<file path="config.mk">
export PLATFORM = asap7
export DESIGN_NAME = bumpy_move_flat
export DESIGN_NICKNAME = d
export VERILOG_FILES = /design/src/rtl/bumpy_pkg.sv /design/src/rtl/bumpy_move_if.sv /design/src/rtl/bumpy_frame_timer.sv /design/src/rtl/bumpy_move.sv /design/src/flat_wrapper.sv
export SDC_FILE = /design/constraint.sdc
export NUM_CORES = 1
export LEC_CHECK = 0
export BUFFER_PORTS_ARGS = -buffer_cell BUFx2_ASAP7_75t_R
export CORE_ASPECT_RATIO = 1.1
export CORE_MARGIN = 2.5
export CORE_UTILIZATION = 45
export CORNER = BC
export CTS_BUF_LIST = BUFx8_ASAP7_75t_R
export CTS_CLUSTER_DIAMETER = 5
export CTS_CLUSTER_SIZE = 10
export DETAILED_ROUTE_END_ITERATION = 12
export HOLD_SLACK_MARGIN = 8.0
export SLEW_MARGIN = 20
export SYNTH_ARGS = -nofsm -noshare
export SYNTH_HDL_FRONTEND = slang
export SYNTH_SLANG_ARGS = --single-unit
</file>
<file path="constraint.sdc">
# times in ps, capacitances in fF
create_clock -name clk -period 1100 [get_ports clk]
set_clock_uncertainty 20 [all_clocks]
set_input_delay 275 -clock clk [delete_from_list [all_inputs] [get_ports clk]]
set_output_delay 275 -clock clk [all_outputs]
set_load 1 [all_outputs]
</file>
<file path="src/rtl/bumpy_pkg.sv">
// bumpy_pkg: shared definitions for the Bumpy movement FSM and the position
// integrator (bumpy_move).
//   state_t     : 4-bit FSM state code seen on bumpy_move's `state` input
//   BOTTOM..LEFT: bit positions inside HitEdgeCode {Left,Top,Right,Bottom}
//   tile_t      : tile type codes used by the collision logic
//   move_dbg_t  : internal state of bumpy_move exposed for observation
package bumpy_pkg;

  typedef enum logic [3:0] {
    Sreset             = 4'd0,
    Sidle              = 4'd1,
    Sleft              = 4'd2,
    Sright             = 4'd3,
    Sdown              = 4'd4,
    Sup                = 4'd5,
    Sdie               = 4'd6,
    Sbounce_from_left  = 4'd7,
    Sbounce_from_right = 4'd8,
    Sbounce_from_top   = 4'd9,
    Sdown_from_right   = 4'd10,
    Sdown_from_left    = 4'd11
  } state_t;

  // Bit positions in HitEdgeCode.
  localparam int BOTTOM = 0;
  localparam int RIGHT  = 1;
  localparam int TOP    = 2;
  localparam int LEFT   = 3;

  // A landing requires the bottom edge and nothing else.
  localparam logic [3:0] EDGE_BOTTOM_ONLY = 4'b0001;

  typedef enum logic [2:0] {
    FREE  = 3'd0,
    REGU  = 3'd1,
    GATE  = 3'd2,
    DEATH = 3'd3,
    WALL  = 3'd4
  } tile_t;

  typedef struct packed {
    logic [3:0] state_d;
    logic [6:0] fcnt;
    logic       landed;
  } move_dbg_t;

  // Codes above Sdown_from_left are not produced by a healthy FSM.
  function automatic logic is_known_state(logic [3:0] s);
    return s <= 4'd11;
  endfunction

endpackage

</file>
<file path="src/rtl/bumpy_move_if.sv">
// bumpy_move_if: link between the movement FSM (master) and the position
// integrator (slave).
//   startOfFrame    : one-cycle frame tick
//   state           : FSM state code (bumpy_pkg::state_t encoding)
//   bumpy_collision : sprite/tile overlap this cycle
//   HitEdgeCode     : {Left,Top,Right,Bottom} edges touched
//   topLeftX/Y      : Bumpy's top-left pixel coordinates
//   dead            : one-cycle pulse when the death delay expires
// Signalling: there is no valid/ready pair. Inputs are sampled on every clk
// edge; startOfFrame and dead are single-cycle strobes, state and the
// coordinates are levels that hold until changed.
interface bumpy_move_if;
  logic               startOfFrame;
  logic [3:0]         state;
  logic               bumpy_collision;
  logic [3:0]         HitEdgeCode;
  logic signed [10:0] topLeftX;
  logic signed [10:0] topLeftY;
  logic               dead;

  modport master (
    output startOfFrame, state, bumpy_collision, HitEdgeCode,
    input  topLeftX, topLeftY, dead
  );

  modport slave (
    input  startOfFrame, state, bumpy_collision, HitEdgeCode,
    output topLeftX, topLeftY, dead
  );
endinterface

</file>
<file path="src/rtl/bumpy_frame_timer.sv">
// bumpy_frame_timer: frames elapsed since the last state entry.
//   clk, reset : clock, synchronous active-high reset
//   clear      : state entry, restarts the count at 0
//   tick       : count one frame (saturates at 127)
//   fcnt       : current count
//   hit_*      : the count is about to reach BOUNCE_FRAMES, 2*BOUNCE_FRAMES,
//                SLIDE_FRAMES or DIE_FRAMES on this tick. The speed rules
//                act on the incremented value, so the compare looks ahead.
module bumpy_frame_timer #(
  parameter int BOUNCE_FRAMES = 8,
  parameter int SLIDE_FRAMES  = 32,
  parameter int DIE_FRAMES    = 60
) (
  input  logic       clk,
  input  logic       reset,
  input  logic       clear,
  input  logic       tick,
  output logic [6:0] fcnt,
  output logic       hit_bounce,
  output logic       hit_bounce2,
  output logic       hit_slide,
  output logic       hit_die
);

  logic [6:0] fcnt_inc;

  assign fcnt_inc = (fcnt == 7'd127) ? fcnt : fcnt + 7'd1;

  always_ff @(posedge clk) begin
    if (reset || clear) begin
      fcnt <= 7'd0;
    end else if (tick) begin
      fcnt <= fcnt_inc;
    end
  end

  // A saturated counter never produces a fresh equality below 127.
  assign hit_bounce  = (fcnt != 7'd127) && (fcnt_inc == 7'(BOUNCE_FRAMES));
  assign hit_bounce2 = (fcnt != 7'd127) && (fcnt_inc == 7'(2 * BOUNCE_FRAMES));
  assign hit_slide   = (fcnt != 7'd127) && (fcnt_inc == 7'(SLIDE_FRAMES));
  assign hit_die     = (fcnt != 7'd127) && (fcnt_inc == 7'(DIE_FRAMES));

endmodule

</file>
<file path="src/rtl/bumpy_move.sv">
// bumpy_move: Bumpy's position integrator. Loads velocities when the FSM
// enters a state, applies gravity/landing/timed sub-motions each frame and
// integrates a 32-bit fixed-point position (scale 2**FIXED_MULT_LOG2).
//   clk, reset : clock, synchronous active-high reset
//   bus        : bumpy_move_if.slave (FSM inputs, pixel outputs, dead)
//   dbg        : registered state copy, frame count and landed flag
module bumpy_move
  import bumpy_pkg::*;
#(
  parameter int INITIAL_X       = 288,
  parameter int INITIAL_Y       = 192,
  parameter int TILE            = 32,
  parameter int FIXED_MULT_LOG2 = 6,
  parameter int X_SPEED         = 64,
  parameter int HOP_SPEED       = 192,
  parameter int GRAVITY         = 16,
  parameter int MAX_Y_SPEED     = 400,
  parameter int BOUNCE_FRAMES   = 8,
  parameter int DIE_FRAMES      = 60
) (
  input  logic        clk,
  input  logic        reset,
  bumpy_move_if.slave bus,
  output move_dbg_t   dbg
);

  localparam int FX           = 2 ** FIXED_MULT_LOG2;
  localparam int SLIDE_FRAMES = (TILE * FX) / X_SPEED;

  localparam logic signed [31:0] INIT_X_FX = 32'(INITIAL_X * FX);
  localparam logic signed [31:0] INIT_Y_FX = 32'(INITIAL_Y * FX);
  // Clears the fraction and the sub-tile pixel bits in one go.
  localparam logic [31:0]        SNAP_MASK = ~(32'(TILE * FX) - 32'd1);

  localparam logic signed [15:0] X_SPD = 16'(X_SPEED);
  localparam logic signed [15:0] HOP   = 16'(HOP_SPEED);
  localparam logic signed [15:0] HOP2  = 16'(2 * HOP_SPEED);
  localparam logic signed [15:0] GRAV  = 16'(GRAVITY);
  localparam logic signed [15:0] MAXY  = 16'(MAX_Y_SPEED);

  logic signed [31:0] pos_x, pos_y, pos_y_base;
  logic signed [15:0] x_spd, y_spd;
  logic signed [15:0] x_en, y_en, x_nx, y_nx, y_grav;
  logic [3:0]         state_d;
  logic               landed, dead_q;
  logic               entry, moving, land_now;
  logic [6:0]         fcnt;
  logic               hit_bounce, hit_bounce2, hit_slide, hit_die;

  assign entry    = (bus.state != state_d);
  assign moving   = is_known_state(state_d) && (state_d != Sreset) && (state_d != Sdie);
  assign land_now = bus.bumpy_collision && (bus.HitEdgeCode == EDGE_BOTTOM_ONLY)
                    && (y_spd > 16'sd0);

  bumpy_frame_timer #(
    .BOUNCE_FRAMES (BOUNCE_FRAMES),
    .SLIDE_FRAMES  (SLIDE_FRAMES),
    .DIE_FRAMES    (DIE_FRAMES)
  ) u_timer (
    .clk         (clk),
    .reset       (reset),
    .clear       (entry),
    .tick        (bus.startOfFrame && !entry && (state_d != Sreset)),
    .fcnt        (fcnt),
    .hit_bounce  (hit_bounce),
    .hit_bounce2 (hit_bounce2),
    .hit_slide   (hit_slide),
    .hit_die     (hit_die)
  );

  // Velocities loaded on entering bus.state. Sreset, Sdie and unknown codes
  // stop Bumpy; Sdown keeps the vertical speed it already has.
  always_comb begin
    x_en = 16'sd0;
    y_en = 16'sd0;
    case (bus.state)
      Sidle:              y_en = -HOP;
      Sleft:              begin x_en = -X_SPD; y_en = -HOP; end
      Sright:             begin x_en =  X_SPD; y_en = -HOP; end
      Sup:                y_en = -HOP2;
      Sdown:              y_en = y_spd;
      Sbounce_from_left:  begin x_en = -X_SPD; y_en = -HOP; end
      Sbounce_from_right: begin x_en =  X_SPD; y_en = -HOP; end
      Sbounce_from_top:   y_en = -HOP;
      Sdown_from_right:   x_en =  X_SPD;
      Sdown_from_left:    x_en = -X_SPD;
      default:            ;
    endcase
  end

  // Per-frame speed update: landing re-launch or clamped gravity first, then
  // the frame-count driven sub-motion rules.
  always_comb begin
    y_grav     = y_spd + GRAV;
    y_nx       = landed ? -HOP : ((y_grav > MAXY) ? MAXY : y_grav);
    x_nx       = x_spd;
    pos_y_base = landed ? (pos_y & SNAP_MASK) : pos_y;
    case (state_d)
      Sbounce_from_left, Sbounce_from_right: begin
        if (hit_bounce2)     x_nx = 16'sd0;
        else if (hit_bounce) x_nx = -x_spd;
      end
      Sbounce_from_top: begin
        if (hit_bounce) y_nx = 16'sd0;
      end
      Sdown_from_left, Sdown_from_right: begin
        if (hit_slide) x_nx = 16'sd0;
      end
      default: ;
    endcase
  end

  always_ff @(posedge clk) begin
    if (reset) begin
      pos_x   <= INIT_X_FX;
      pos_y   <= INIT_Y_FX;
      x_spd   <= 16'sd0;
      y_spd   <= 16'sd0;
      state_d <= 4'(Sreset);
      landed  <= 1'b0;
      dead_q  <= 1'b0;
    end else if (entry) begin
      // Entry wins over a coincident frame tick: that frame is not integrated.
      state_d <= bus.state;
      landed  <= 1'b0;
      dead_q  <= 1'b0;
      x_spd   <= x_en;
      y_spd   <= y_en;
      if (bus.state == 4'(Sreset)) begin
        pos_x <= INIT_X_FX;
        pos_y <= INIT_Y_FX;
      end
    end else if (bus.startOfFrame) begin
      // The flag is consumed by this frame; a collision seen in this same
      // cycle is kept for the next frame.
      landed <= land_now;
      dead_q <= (state_d == 4'(Sdie)) && hit_die;
      if (moving) begin
        x_spd <= x_nx;
        y_spd <= y_nx;
        pos_x <= pos_x + {{16{x_nx[15]}}, x_nx};
        pos_y <= pos_y_base + {{16{y_nx[15]}}, y_nx};
      end
    end else begin
      dead_q <= 1'b0;
      if (land_now) landed <= 1'b1;
    end
  end

  // Arithmetic shift followed by truncation to 11 bits is a plain slice.
  assign bus.topLeftX = pos_x[FIXED_MULT_LOG2 +: 11];
  assign bus.topLeftY = pos_y[FIXED_MULT_LOG2 +: 11];
  assign bus.dead     = dead_q;

  assign dbg = '{state_d: state_d, fcnt: fcnt, landed: landed};

endmodule

</file>
<file path="src/flat_wrapper.sv">
// flat-port wrapper written by rule: the top's interface ports become plain ports
module bumpy_move_flat import bumpy_pkg::*;
#(
  parameter int INITIAL_X       = 288,
  parameter int INITIAL_Y       = 192,
  parameter int TILE            = 32,
  parameter int FIXED_MULT_LOG2 = 6,
  parameter int X_SPEED         = 64,
  parameter int HOP_SPEED       = 192,
  parameter int GRAVITY         = 16,
  parameter int MAX_Y_SPEED     = 400,
  parameter int BOUNCE_FRAMES   = 8,
  parameter int DIE_FRAMES      = 60
)
  (clk, reset, dbg, bus_startOfFrame, bus_state, bus_bumpy_collision, bus_HitEdgeCode, bus_topLeftX, bus_topLeftY, bus_dead);
  bumpy_move_if bus_i ();
  input  logic clk;
  input  logic reset;
  output move_dbg_t dbg;
  input wire logic [$bits(bus_i.startOfFrame)-1:0] bus_startOfFrame;
  input wire logic [$bits(bus_i.state)-1:0] bus_state;
  input wire logic [$bits(bus_i.bumpy_collision)-1:0] bus_bumpy_collision;
  input wire logic [$bits(bus_i.HitEdgeCode)-1:0] bus_HitEdgeCode;
  output wire logic [$bits(bus_i.topLeftX)-1:0] bus_topLeftX;
  output wire logic [$bits(bus_i.topLeftY)-1:0] bus_topLeftY;
  output wire logic [$bits(bus_i.dead)-1:0] bus_dead;
  assign bus_i.startOfFrame = bus_startOfFrame;
  assign bus_i.state = bus_state;
  assign bus_i.bumpy_collision = bus_bumpy_collision;
  assign bus_i.HitEdgeCode = bus_HitEdgeCode;
  assign bus_topLeftX = bus_i.topLeftX;
  assign bus_topLeftY = bus_i.topLeftY;
  assign bus_dead = bus_i.dead;
  bumpy_move #(.INITIAL_X(INITIAL_X), .INITIAL_Y(INITIAL_Y), .TILE(TILE), .FIXED_MULT_LOG2(FIXED_MULT_LOG2), .X_SPEED(X_SPEED), .HOP_SPEED(HOP_SPEED), .GRAVITY(GRAVITY), .MAX_Y_SPEED(MAX_Y_SPEED), .BOUNCE_FRAMES(BOUNCE_FRAMES), .DIE_FRAMES(DIE_FRAMES)) u_core (.clk(clk), .reset(reset), .bus(bus_i), .dbg(dbg));
endmodule
</file>
==> metrics, run 1 <==
clock latency on the worst-skew pair=roughly 43 ps; GRT Resource Usage Total=0.06863; die width=~20 µm; Final Net Count=901; Syn. warnings=1; Syn Inst Count=between 900 and 1000; status=finished clean; Pwr Density=2387 nW/µm²; synth cell count leaders=79 x DFFHQNx1, 75 x INVx1, 62 x AND2x2; CTS Buffer Depth=2; synth-to-layout area growth=2.533%; Worst Path Arrival=between 500 and 600 ps; drt wl/cell=2.416 µm; detail-routed via count per cell=8.018; CORE AREA=234.0 µm²; DR pass1 iterations=4; ratio of final minimum period to clock period=0.5233; Hold Path Class=reg -> reg; Final setup viols=0; Final Util=0.4717; worst-margin pin slew=about 210 ps; Synth Area per Inst=about 0.12 µm²; synth unique cells=between 50 and 60; largest net degree at the start of global routing=38; first-iteration detailed-routing DRC count=~160; TritonCTS Sinks=slightly below 80; first-pass GRT wire length=3758 µm; TritonCTS buffer count=9; vias post-DR=a little over 8000; row cnt=59; final setup TNS=0 ps; CTS tree=built; ant diodes=0; Synth top area share=0.2140; post-cts resize count=0; data required time of the worst path=between 1000 and 1500 ps; hpwl dp=1817 µm; global placement routability congestion=about 0.56; via count of the first global-routing pass=around 7100; fraction of registers with async set/reset=0; Relative slew margins=0.3557; synthesized area=between 100 and 150 µm²; Ports=47; root buf cell=BUFx8; largest area contributor in the netlist=DFFHQNx1; Switching Share=0.3191; total power=263.5 µW; Flop pwr share=0.443; Placed Area=108.0 µm²; CTS H-Tree Depth=3; Remaining DRCs=0; f_max=between 1500 and 2000 MHz; Antenna Nets Post-Route=0; Worst IR Drop VDD=about 0.00076 V; MaxCap Viol Count=0; leakage=0.07362 µW; worst-path maximum fanout=24; chip height=around 21 µm; Int Pwr=between 150 and 200 µW; starting density of the core=0.4601; Synth Register Bits=79; grt ovf=0; share of cells above drive strength 1=0.3688; Die ar.=~420 µm²; sequential fraction of the synthesis area=0.2140; setup ws final=between 500 and 600 ps; Slew Viols, Final=0; routed wire length=between 2000 and 2500 µm; final instance area=between 100 and 150 µm²; startpoint types=input port; Worst-path clk slew=approximately 13 ps; Psw=84.09 µW; post-CTS setup buffer count=0; top cells by area, synth=DFFHQNx1 21%, XNOR2x2 5.1%, AND2x2 5.0%, AO21x1 5.0%, OA21x2 4.9%; crit path time final=roughly 580 ps; pre-CTS WS=475.1 ps; CP Class=in -> reg; Final Hold Fails=0; IO Port Bufs=between 40 and 50; syn_nets=approximately 900; prevailing post-synth register cell=DFFHQNx1; unrepaired setup endpoints after global routing=no; combinational fraction of design power=0.228; worst hold path cell count=3; count leader, synth=DFFHQNx1; CP Capture Type=flop; Hold Buf Count CTS=0; Clock power frac=0.329; r2r worst-path depth=17
-- layout make-up --
class | count | area (µm²)
Tap cell | 118 | 3.441
Sequential cell | 79 | 23.04
Fill cell | 1271 | 123.6
Clock buffer | 9 | 1.575
Inverter | 78 | 3.499
Clock inverter | 7 | 0.7873
Multi-Input combinational cell | 670 | 74.42
Timing Repair Buffer | 49 | 3.616
-- critical path: stages --
cell	delay, ps
BUFx2	21
XOR2x2	25
NAND2x1	13
NOR3x1	10
BUFx3	28
OR4x1	33
NAND2x1	55
INVx1	69
AO21x1	29
NAND2x1	8
AO21x1	14
-- power groups by stage --
stage               clock network [µW]  logic [µW]  registers [µW]
floorplan                            0        58.7             117
global placement                     0        59.9             120
detailed placement                   0        59.8             120
CTS                               87.7        60.0             117
global route                      90.9        62.6             117
finish                            86.8        60.1             117
-- through the flow --
stage	std cells	hold slack [ps]
final	1010	25.60
after global routing	1010	28.64
after CTS	1010	25.92
after detailed placement	994	25.41
after global placement	994	24.91
after floorplan	905	23.57
-- placed cells by master, fill, tap and decap left out, types with 8 or more instances in the layout --
cell type  count
DFFHQNx1      79
INVx1         76
AND2x2        62
AO21x1        61
NAND2x1       53
OA21x2        52
NOR2x1        50
BUFx2         46
OR3x1         42
XNOR2x2       34
OR2x2         28
AOI21x1       25
AND3x1        25
OA211x2       22
OR4x1         22
OAI21x1       21
AND4x1        20
AO221x1       19
XOR2x2        15
MAJx2         14
AO32x1        13
OAI22x1       10
OR5x1          9
BUFx8          9
NOR3x1         8
NAND3x1        8
-- kinds of logic after synthesis --
logic type	share of synthesized area
AND/OR/NAND/NOR	0.3029
AO/OA/AOI/OAI	0.2913
buffers and inverters	0.09468
flip-flops	0.2140
XOR/XNOR	0.07626
adder cells (fa/ha/maj)	0.02086
-- final timing paths --
kind,from,endpoint,slack (ps)
max,bus_state[2],u_core.pos_y[12],524
min,u_core.pos_y[5],u_core.pos_y[5],26
min reg2reg,u_core.pos_y[5],u_core.pos_y[5],26
max reg2reg,u_core.u_timer.fcnt[2],u_core.pos_x[13],574
-- layer usage --
| layer | up-vias | routed length [µm] | share of wire | global-route usage |
|---|---|---|---|---|
| M1 | 3154 | - | - | - |
| M2 | 4501 | 968 | 0.40 | 0.1566 |
| M3 | 390 | 1236 | 0.51 | 0.1428 |
| M4 | 53 | 174 | 0.071 | 0.01378 |
| M5 | 0 | 61 | 0.025 | 0.01751 |
| M6 | 0 | 0 | 0 | 0 |
| M7 | - | 0 | 0 | 0 |
-- state kept, by name, indices dropped and copies added, names as in the netlist --
register             count
u_core.pos_x            17
u_core.y_spd            16
u_core.bus.dead          1
u_core.landed            1
u_core.u_timer.fcnt      7
u_core.pos_y            17
u_core.x_spd            16
u_core.state_d           4
(Power assumes the default switching activity.)
==> inputs of run 2 (changes only) <==
ABC_AREA = 1   (was not set)
clock period = 599 ps   (was 1100 ps; I/O delays follow)
==> metrics, run 2 <==
status=finished clean; count leader, synth=INVx1; R2R Setup Slk=140 ps (-434 ps); starting density of the core=0.4617 (+0.001595); TritonCTS Sinks=79 (unchanged); CP max stage cell=DFFHQNx1; via count of the first global-routing pass=7947 (+11%); Final Util=0.4860 (+0.01430); synth-to-layout area growth=5.277%; syn_nets=1104 (+20%); worst-margin pin slew=179.9 ps (-26.33 ps); root buf cell=BUFx8; M3 WL=1282 µm (+3.7%); Syn Inst Count=1090 (+20%); Synth Area per Inst=0.1095 µm² (-7.9%); IO Port Bufs=46 (unchanged); Antenna Nets Post-Route=0 (unchanged); Die ar.=453.2 µm² (+8.2%); grt ovf=0 (unchanged); Hold Path Class=reg -> reg; Remaining DRCs=0 (unchanged); unrepaired setup endpoints after global routing=no; leakage=0.08222 µW (+12%); Relative slew margins=0.4380 (+0.08228); commonest non-fill, non-tap cell in the layout=INVx1; final setup TNS=0 ps (unchanged); CTS tree=built; post-CTS setup buffer count=0 (unchanged); final instance area=125.7 µm² (+14%); Reg-to-Reg End=u_core.pos_x[12]; worst reg2reg path startpoint=u_core.u_timer.fcnt[0]; top cells by area, synth=DFFHQNx1 19%, AOI21x1 11%, OAI21x1 9.9%, NOR2x1 9.1%, NAND2x1 8.4%; Final Hold Fails=0 (unchanged); CP top delay family=compound AO/OA/AOI/OAI gates; Seq. cell area=23.04 µm² (unchanged); Synth top area share=0.1930 (-0.02099); largest registers=u_core.pos_x: 17 flops, u_core.pos_y: 17 flops; Placed Area=123.0 µm² (+14%); fraction of registers with async set/reset=0 (unchanged); crit path time final=about 460 ps; Final setup viols=0 (unchanged); largest area contributor in the netlist=DFFHQNx1; die width=20.53 µm (+4.0%); f_max=approximately 2200 MHz; clock latency on the worst-skew pair=45 ps (about the same); hold_sp=u_core.y_spd[9]; filler cell count in the final layout=1483 (+17%); commonest cells after routing, fill and taps aside=178 x INVx1, 124 x NOR2x1, 114 x NAND2x1, 112 x AOI21x1, 101 x OAI21x1; ratio of final minimum period to clock period=0.7667; detail-routed via count per cell=6.892 (-14%); sequential fraction of the synthesis area=0.1930 (-0.02099); first-pass GRT wire length=3976 µm (+5.8%); GRT Resource Usage Total=0.06693 (-0.001702); hpwl dp=1998 µm (+10%); post-cts resize count=0 (unchanged); CP bufs+invs=4 (+1); M2 wire length=1038 µm (+7.2%); MaxCap Viol Count=0 (unchanged); startpoint types=flop; vias post-DR=8491 (+4.9%); drt wl/cell=2.036 µm (-16%); CP Capture Type=flop; first-iteration detailed-routing DRC count=130 (-20%); chip height=22.08 µm (+4.0%); M4 wire length=135 µm (-22%); TritonCTS buffer count=9 (unchanged); Final Net Count=1117 (+24%); Max stage delay on crit path=51 ps (-18 ps); pre-CTS WS=129.9 ps (-345.2 ps); r2r worst-path depth=21 (+4); Syn. warnings=1 (unchanged); Hold Buf Count CTS=0 (unchanged); Ports=47 (unchanged); share of cells above drive strength 1=0.2220 (-0.1468); data required time of the worst path=608 ps (-506 ps); synth unique cells=38 (-32%); Pwr Density=4054 nW/µm² (+70%); Synth Register Bits=79 (unchanged); Slew Viols, Final=0 (unchanged); global placement routability congestion=0.5521 (-1.2%); DR pass1 iterations=3 (-1); worst hold path cell count=1 (-2); Worst IR Drop VDD=0.001440 V (+89%); most frequent cell on the critical path=AOI21x1; crit-path cells=NOR2x2, NAND2x1, OR5x1, BUFx3, INVx1, AO21x1, AND3x1, AO21x1, INVx1, FAx1, INVx1, NAND2x1, OAI21x1, AOI21x1, AOI21x1, OAI21x1, NAND2x1, AND2x2, AOI21x1, OAI21x1, AOI21x1; CP startpoint=u_core.u_timer.fcnt[0]; hold endpoint=u_core.y_spd[9]; CTS H-Tree Depth=3 (unchanged); CTS Buffer Depth=2 (unchanged); area of the multi-input gates=83.97 µm² (+13%); CORE AREA=258.5 µm² (+10%); Worst-path clk slew=18 ps (+4 ps); CP Class=reg -> reg; setup ws final=139.8 ps (-384.7 ps); row cnt=62 (+5.1%); routed wire length=2508 µm (+2.8%); synthesized area=119.4 µm² (+11%); prevailing post-synth register cell=DFFHQNx1; ant diodes=0 (unchanged); Worst Path Arrival=468 ps (-121 ps); worst-path maximum fanout=20 (-17%); largest net degree at the start of global routing=37 (-2.6%); synth cell count leaders=177 x INVx1, 124 x NOR2x1, 114 x NAND2x1
[run 2: cell count changes after synthesis, sizes merged, moves of 19 or more]
| cell | previous run | this run |
|---|---|---|
| XOR2 | 15 | 43 |
| NAND2 | 54 | 122 |
| INV | 78 | 190 |
| AOI21 | 25 | 112 |
| NOR2 | 50 | 134 |
| OR4 | 23 | 4 |
| OR3 | 45 | 1 |
| BUF | 78 | 49 |
| OR2 | 31 | 7 |
| AO221 | 19 | 0 |
| OAI21 | 21 | 101 |
| XNOR2 | 36 | 2 |
[run 2: routing by layer]
metal / vias to the layer above / part of all wire / track usage
M1: 3507 / - / -
M2: 4678 / 0.41 / 0.1480
M3: 263 / 0.51 / 0.1450
M4: 41 / 0.054 / 0.01355
M5: 2 / 0.020 / 0.01458
M6: 0 / 0 / 0
M7: - / 0 / 0
[run 2: cells by family after synthesis]
kind of cell	Yosys count	synth area share
adder cells (fa/ha/maj)	7	0.008918
flip-flops	79	0.1930
AND/OR/NAND/NOR	393	0.3275
XOR/XNOR	45	0.06071
buffers and inverters	239	0.1035
AO/OA/AOI/OAI	327	0.3064
[run 2: worst reg2reg max path: stages, from the launching register on]
cell and delay [ps]:
DFFHQNx1 51, NOR2x2 14, NAND2x1 11, OR5x1 30, BUFx3 25, INVx1 42
AO21x1 17, AND3x1 17, AO21x1 14, INVx1 11, FAx1 29, INVx1 18
NAND2x1 14, OAI21x1 12, AOI21x1 14, AOI21x1 21, OAI21x1 21, NAND2x1 12
AND2x2 20, AOI21x1 11, OAI21x1 11, AOI21x1 9
[run 2: how the worst max path moves through the flow]
stage                                   to  slack [ps]  cells past startpoint
after floorplan           u_core.pos_x[16]         183                     22
after global placement     u_core.y_spd[7]         136                     11
after detailed placement   u_core.y_spd[8]         130                     11
after CTS                 u_core.pos_x[16]         144                     24
after global routing      u_core.pos_x[12]         127                     23
final                     u_core.pos_x[12]         140                     21
[run 2: stage by stage]
stage                     hold WS [ps]  std cells  total power [µW]
after detailed placement         22.16       1216             348.7
after global placement           22.35       1216             348.6
after floorplan                  20.57       1090             334.4
after global routing             24.11       1232             525.3
after CTS                        23.24       1232             512.9
final                            22.92       1232             509.4
[run 2: cell type report]
type                    count  area share
flip-flops and latches     79      0.1833
clock buffers               9     0.01253
clock inverters             7    0.008703
inverters                 190     0.06823
multi-input cells         772      0.6683
repair buffers             51     0.03017
well taps                 124     0.02878
[run 2: power breakdown]
| group | internal, µW | switching (µW) |
|---|---|---|
| combinational | 45.3 | 83.4 |
| sequential | 205 | 7.27 |
| clock | 76.9 | 91.3 |
